**src/rtl/serial_subtractor_pkg.sv**
```systemverilog
// Shared definitions for the bit-serial subtractor.
// - state_e : FSM state encoding. 2'd3 is unused and recovers to StIdle.
package serial_subtractor_pkg;

    typedef enum logic [1:0] {
        StIdle  = 2'd0,
        StShift = 2'd1,
        StDone  = 2'd2
    } state_e;

endpackage

```
**src/rtl/full_sub_bit.sv**
```systemverilog
// Single-bit full subtractor: d = a - b - bi, with borrow out bo.
// Ports:
//   a, b  minuend / subtrahend bit
//   bi    borrow in
//   d     difference bit
//   bo    borrow out
module full_sub_bit (
    input  logic a,
    input  logic b,
    input  logic bi,
    output logic d,
    output logic bo
);

    logic d1, b1, b2;

    // First half-subtract stage: a - b.
    assign d1 = a ^ b;
    assign b1 = ~a & b;

    // Second half-subtract stage: (a - b) - bi.
    assign d  = d1 ^ bi;
    assign b2 = ~d1 & bi;

    assign bo = b1 | b2;

endmodule

```
**src/rtl/serial_subtractor.sv**
```systemverilog
// Bit-serial WIDTH-bit subtractor, diff = a - b, one bit per clock, LSB first.
// Ports:
//   clk, rst_n  clock, asynchronous active-low reset
//   start       load request, accepted in IDLE or DONE
//   a, b        operands, captured on accept
//   busy        high while shifting
//   done        one-cycle pulse when diff/bout are valid
//   diff        a - b modulo 2^WIDTH, held until the next accept
//   bout        final borrow (a < b unsigned)
module serial_subtractor
    import serial_subtractor_pkg::*;
#(
    parameter int unsigned WIDTH = 8
) (
    input  logic             clk,
    input  logic             rst_n,
    input  logic             start,
    input  logic [WIDTH-1:0] a,
    input  logic [WIDTH-1:0] b,
    output logic             busy,
    output logic             done,
    output logic [WIDTH-1:0] diff,
    output logic             bout
);

    localparam int unsigned     CntW    = $clog2(WIDTH);
    localparam logic [CntW-1:0] CntLast = CntW'(WIDTH - 1);

    state_e          state_q;
    logic [WIDTH-1:0] a_sr_q;
    logic [WIDTH-1:0] b_sr_q;
    logic [WIDTH-1:0] diff_q;
    logic             br_q;
    logic             bout_q;
    logic [CntW-1:0]  cnt_q;

    logic slice_d;
    logic slice_bo;

    full_sub_bit u_slice (
        .a  (a_sr_q[0]),
        .b  (b_sr_q[0]),
        .bi (br_q),
        .d  (slice_d),
        .bo (slice_bo)
    );

    always_ff @(posedge clk or negedge rst_n) begin
        if (!rst_n) begin
            state_q <= StIdle;
            a_sr_q  <= '0;
            b_sr_q  <= '0;
            diff_q  <= '0;
            br_q    <= 1'b0;
            bout_q  <= 1'b0;
            cnt_q   <= '0;
        end else begin
            case (state_q)
                // DONE accepts a new operation exactly like IDLE (back-to-back).
                StIdle, StDone: begin
                    if (start) begin
                        a_sr_q  <= a;
                        b_sr_q  <= b;
                        br_q    <= 1'b0;
                        cnt_q   <= '0;
                        state_q <= StShift;
                    end else begin
                        state_q <= StIdle;
                    end
                end
                StShift: begin
                    diff_q <= {slice_d, diff_q[WIDTH-1:1]};
                    a_sr_q <= a_sr_q >> 1;
                    b_sr_q <= b_sr_q >> 1;
                    br_q   <= slice_bo;
                    cnt_q  <= cnt_q + CntW'(1);
                    if (cnt_q == CntLast) begin
                        bout_q  <= slice_bo;
                        state_q <= StDone;
                    end
                end
                default: state_q <= StIdle;
            endcase
        end
    end

    assign busy = (state_q == StShift);
    assign done = (state_q == StDone);
    assign diff = diff_q;
    assign bout = bout_q;

endmodule

```
**config.mk**
```make
export PLATFORM = asap7
export DESIGN_NAME = serial_subtractor
export DESIGN_NICKNAME = d
export VERILOG_FILES = /design/src/rtl/serial_subtractor_pkg.sv /design/src/rtl/full_sub_bit.sv /design/src/rtl/serial_subtractor.sv
export SDC_FILE = /design/constraint.sdc
export NUM_CORES = 1
export LEC_CHECK = 0
export BUFFER_PORTS_ARGS = -buffer_cell BUFx2_ASAP7_75t_R
export CAP_MARGIN = 0
export CORE_ASPECT_RATIO = 0.8
export CORE_UTILIZATION = 40
export CORNER = TC
export CTS_BUF_LIST = BUFx8_ASAP7_75t_R BUFx16f_ASAP7_75t_R
export DETAILED_ROUTE_END_ITERATION = 10
export GPL_TIMING_DRIVEN = 0
export PLACE_DENSITY = 0.66
export SLEW_MARGIN = 20
export SYNTH_ARGS = -nofsm -noshare
export SYNTH_HDL_FRONTEND = slang
export SYNTH_SLANG_ARGS = --single-unit
```
**constraint.sdc**
```tcl
# times in ps, capacitances in fF
create_clock -name clk -period 230 [get_ports clk]
set_input_delay 23 -clock clk [delete_from_list [all_inputs] [get_ports clk]]
set_output_delay 23 -clock clk [all_outputs]
set_load 2 [all_outputs]
```
### Word level (Yosys, flattened, before mapping)

Index checks and enable logic that the tools add are counted.

| operators by class | value |
|---|---|
| add/sub/neg operators | 1 |
| eq/ne operators | 5 |
| multiplexer cells | 11 |
| bitwise operators | 7 |
| reductions and logical operators | 5 |

Operator list:

| operator | count |
|---|---|
| 8-bit one-hot mux with 2 select lines | 2 |
| 8-bit two-way mux | 2 |
| 3-bit one-hot mux with 2 select lines | 1 |
| 2-bit one-hot mux with 2 select lines | 1 |
| 2-bit AND reduction | 2 |
| 3-bit by 1-bit adder with 3-bit output (second input constant) | 1 |
| 3-bit equality test (second input constant) | 1 |
| 3-bit two-way mux | 1 |
| 1-bit bitwise AND | 2 |
| 2-bit by 1-bit equality test with 1-bit output (second input constant) | 1 |
| 2-bit equality test (second input constant) | 1 |
| 2-bit logical NOT | 1 |
| 1-bit two-way mux | 2 |
| 2-bit two-way mux | 1 |
| 2-bit by 1-bit inequality test with 1-bit output (second input constant) | 1 |
| 2-bit inequality test (second input constant) | 1 |
| 1-bit NOT | 2 |
| 1-bit one-hot mux with 2 select lines | 1 |
| 2-bit nonzero test | 1 |
| 2-bit OR reduction | 1 |
| 1-bit bitwise XOR | 2 |
| 1-bit OR | 1 |

| word-level totals | value |
|---|---|
| flip-flop bits (word level) | 31 |
| input bits | 19 |
| output and inout bits | 11 |
| logic and storage cells | 36 |

### Longest topological paths before layout

| depth | value |
|---|---|
| word-level depth | 5 |
| mapped depth | 7 |

### Hierarchy

Synthesis repeated with hierarchy kept, for this count alone.

| unflattened totals | value |
|---|---|
| cell total of the unflattened synthesis | 141 |
| area total of the unflattened synthesis | 22.103 µm² |

By module, submodules not included:

| module | times used | cells each | area each (µm²) | sequential area each (µm²) |
|---|---|---|---|---|
| serial_subtractor | 1 | 138 | 21.753 | 11.751 |
| full_sub_bit | 1 | 3 | 0.350 | 0.000 |

### Worst setup path before layout

No wires, ideal clock.

| timing path | value |
|---|---|
| path type | reg2reg |
| start | reg state_q[1] |
| end | reg b_sr_q[0] |
| data arrival time | 200.3 ps |
| path slack | 10.9 ps |
| cell stages (with the launch flop) | 6 |
| path buffers | 2 |
| cells stage by stage | DFFASRHQNx1 > INVx2 > OA21x2 > BUFx3 > BUFx4f > AO21x2 |

| on the way | value |
|---|---|
| cells in the longest elaborated chain, start to end | 4 |

Ends and longest elaborated chain:

| element | RTL line | text |
|---|---|---|
| start: declaration | serial_subtractor.sv:29 | `state_e state_q;` |
| start signal: assignment | serial_subtractor.sv:50 | `state_q <= StIdle;` |
| start signal: assignment | serial_subtractor.sv:66 | `state_q <= StShift;` |
| start signal: assignment | serial_subtractor.sv:68 | `state_q <= StIdle;` |
| 2-bit equality test or 2-bit logical NOT (tied branches) | serial_subtractor.sv:58 | `case (state_q)` |
| 2-bit OR reduction | serial_subtractor.sv:58 |  |
| 2-bit inequality test (no source line) or 2-bit nonzero test (tied branches) | -- |  |
| 2-bit AND reduction (no source line) | -- |  |
| end signal: assignment | serial_subtractor.sv:74 | `b_sr_q <= b_sr_q >> 1;` |
| end: declaration | serial_subtractor.sv:31 | `logic [WIDTH-1:0] b_sr_q;` |

Parallel ways exist; a longest one is shown, timed or not.
A chain may end at the register's enable or synchronous reset.

### Worst setup path in the final report

| timing path | value |
|---|---|
| start | reg state_q[0] |
| end | out busy |

| on the way | value |
|---|---|
| cells in the longest elaborated chain, start to end | 1 |

Ends and longest elaborated chain:

| element | RTL line | text |
|---|---|---|
| 2-bit by 1-bit equality test with 1-bit output | serial_subtractor.sv:87 | `assign busy = (state_q == StShift);` |
| end: declaration | serial_subtractor.sv:20 | `output logic busy,` |

No other way between the ends.

==> flow_summary_export.csv <==
group,metric,value,unit
run_status,status,"finished with violations",
run_status,violations,"negative hold slack",
critical_path,startpoint,"state_q[0]$_DFFE_PN0P_",
routing,dr.pass1.iters,2,
clock_tree,cts_buffer_depth,2,
clock_tree,h-tree-depth,2,
timing,relSlewSlack,0.574,
global_routing,grt_pass1_vias,1527,
routing,ant_nets,0,
timing,drv_slew,0,
floorplan,num_rows,23,
floorplan,die_width,10.1,microns
routing,wl_m2,161,microns
clock_tree,cts.clk_slew.worst_paths,14,ps
power_and_ir_drop,power_frac_seq,0.329,
placed_design,io_buffers,29,
timing,timing.fmax,4410,MHz
layout,layout_common_cells,"INVx1 (33), BUFx2 (31), DFFASRHQNx1 (31), TIEHIx1 (31), AO32x1 (17)",
yosys,synthCells,139,
power_and_ir_drop,p_total,0.868,mW
layout,fin_util,0.559,
yosys,syn_area_per_cell,0.151,sq um
clock_tree,root_buffer,"BUFx8",
power_and_ir_drop,switchingPower,0.294,mW
routing,drc,0,
clock_tree,ctsHoldBuffers,0,
critical_path,arrival,204,ps
layout,fillers,288,
routing,drtIter0Drc,15,
floorplan,io_pins,30,
power_and_ir_drop,peakVddDrop,0.00837,V
routing,vias,1580,
yosys,post_synth_num_cell_types,24,
yosys,yosysWarnings,1,
clock_tree,clk_latency,46,ps
layout,nets,237,
power_and_ir_drop,p_leak,18.7,nW
timing,rsz0062_at_grt,"true",
routing,wl_m3,211,microns
yosys,synth_area,21.0,sq um
layout,area_delta_synth_final,33.2,%
critical_path,worstPathMaxFanout,6,
critical_path,path_class,"reg -> out",
timing,setup_viol,0,
layout,diodes,0,
power_and_ir_drop,cellPowerDensity,31100,nW/um^2
global_routing,grt_max_degree,32,
critical_path,cp-end-kind,"output port",
placed_design,gp_congestion,0.532,
floorplan,die_h,8.48,microns
global_routing,overflow,0,
hold_path,hold_path.class,"in -> async",
timing,post-route-period-util,0.985,
critical_path,start_kind,"flop",
timing,hold_slack,-0.811,ps
global_routing,grt_usage,0.0633,
floorplan,core_area,50.0,sq um
routing,avgViaCountPerCell,5.98,
yosys,ys_seq_area_frac,0.561,
clock_tree,tritoncts,"built",
routing,drt-total-wl,432,microns
timing,finClkSkew,1.95,ps
power_and_ir_drop,p_clk_frac,0.151,
layout,final_common_cell,"INVx1",
global_routing,grt_pass1_wl,676,microns
power_and_ir_drop,power_frac_comb,0.520,
routing,route.m4.wl,34,microns
timing,finalHoldViolations,7,
critical_path,critPathRequiredTime,207,ps
placed_design,place_hpwl,302,microns
clock_tree,numClockSinks,31,
yosys,ys_ff_latch,31,
timing,setup_ws,3.39,ps
timing,max_slew.worst_pin.slew,136,ps
floorplan,dieArea,85.5,sq um
placed_design,place_ws,-10.8,ps
timing,fin_crit,227,ps
routing,wire_per_inst,1.64,microns
power_and_ir_drop,p_sw_frac,0.339,
floorplan,initial_core_util,0.420,
power_and_ir_drop,internal_power,0.574,mW
run,maxCapViolCount,0,
critical_path,r2r-start,"state_q[0]$_DFFE_PN0P_",
layout,drive_gt1_frac,0.358,
clock_tree,numCtsBuffers,5,
cells in the mapped netlist:
cell,count,area (sq um)
FAx1,1,0.204
BUFx2,3,0.219
BUFx4f,1,0.117
AND4x1,1,0.102
AO22x1,1,0.131
AO21x2,8,0.816
AO21x1,11,0.962
NAND2x1,1,0.0875
OA21x2,9,0.919
INVx5,1,0.102
BUFx3,1,0.0875
BUFx6f,3,0.437
NAND2x2,1,0.146
TIEHIx1,1,0.0437
AND2x2,1,0.0875
OR3x1,9,0.787
AO32x1,17,1.98
OR2x2,2,0.175
AND3x1,3,0.262
INVx2,1,0.0583
INVx1,30,1.31
INVx4,1,0.0875
NOR2x1,1,0.0875
DFFASRHQNx1,31,11.8
per-stage QoR:
step | cell area (sq um) | TNS (ps) | std cells | hold slack [ps]
global route | 27.9 | -2.81 | 264 | 1.80
finish | 27.9 | 0 | 264 | -0.811
CTS | 27.3 | 0 | 258 | 0.473
detailed placement | 25.7 | -97.0 | 244 | 50.9
floorplan | 22.3 | 0 | 169 | 1.84
global placement | 25.7 | -69.5 | 244 | 50.8
worst max-delay path, cell delays in order (launching register included):
cell and delay (ps):
DFFASRHQNx1 58, BUFx6f 24, INVx5 8, NAND2x2 15, INVx4 12, BUFx6f 20
BUFx6f 17
registers in the layout, indices dropped and copies added, names as in the netlist:
name,flops
bout,1
a_sr_q,8
state_q,2
diff,8
cnt_q,3
br_q,1
b_sr_q,8
kinds of logic (layout without fill, tap and decap cells):
logic type,after synthesis,in the layout,synth area share
AO/OA/AOI/OAI,46,46,0.229
AND/OR/NAND/NOR,19,19,0.0828
other,1,31,0.00209
buffers and inverters,41,90,0.115
flip-flops,31,31,0.561
adder cells (fa/ha/maj),1,1,0.00974
cell type report:
class,count,area [sq um],share of cell area
Sequential cell,31,11.8,0.421
Timing Repair inverter,1,0.0437,0.00157
Buffer,8,0.904,0.0324
Clock inverter,3,0.146,0.00522
Inverter,33,1.56,0.0559
Clock buffer,5,0.875,0.0313
Multi-Input combinational cell,66,6.75,0.242
Timing Repair Buffer,40,3.19,0.114
Tie cell,31,1.36,0.0486
Tap cell,46,1.34,0.0480
metal layers:
layer	vias to the layer above	track usage	share of wire
M1	592	-	-
M6	0	0	0
M3	95	0.121	0.49
M7	-	0	0
M4	26	0.0212	0.079
M2	867	0.139	0.37
M5	0	0.0312	0.058
final timing paths:
check / depth (start not counted) / to / slack (ps)
worst min register to register: 2 / a_sr_q[7]$_DFFE_PN0P_ / 68
min in group clk: 2 / b_sr_q[7]$_DFFE_PN0P_ / 3
max in group asynchronous: 1 / a_sr_q[2]$_DFFE_PN0P_ / 203
worst min-delay path: 1 / diff[6]$_DFFE_PN0P_ / -0.8
worst max-delay path: 6 / busy / 3
worst max register to register: 8 / b_sr_q[4]$_DFFE_PN0P_ / 5
power by group through the flow:
stage	clock network, mW	registers, mW	logic (mW)
after CTS	0.133	0.286	0.427
after global routing	0.139	0.288	0.472
after floorplan	0	0.285	0.338
after detailed placement	0	0.289	0.409
after global placement	0	0.288	0.401
final	0.131	0.285	0.451
what timing repair did:
action	4_1_cts	5_1_grt
resized for setup	2	5
endpoints found under the setup margin	12	13
endpoints found under the hold margin	0	0
setup buffers	5	5
gates cloned	1	1
pin swaps	0	0
No activity file was read; power rests on OpenSTA's default activity.
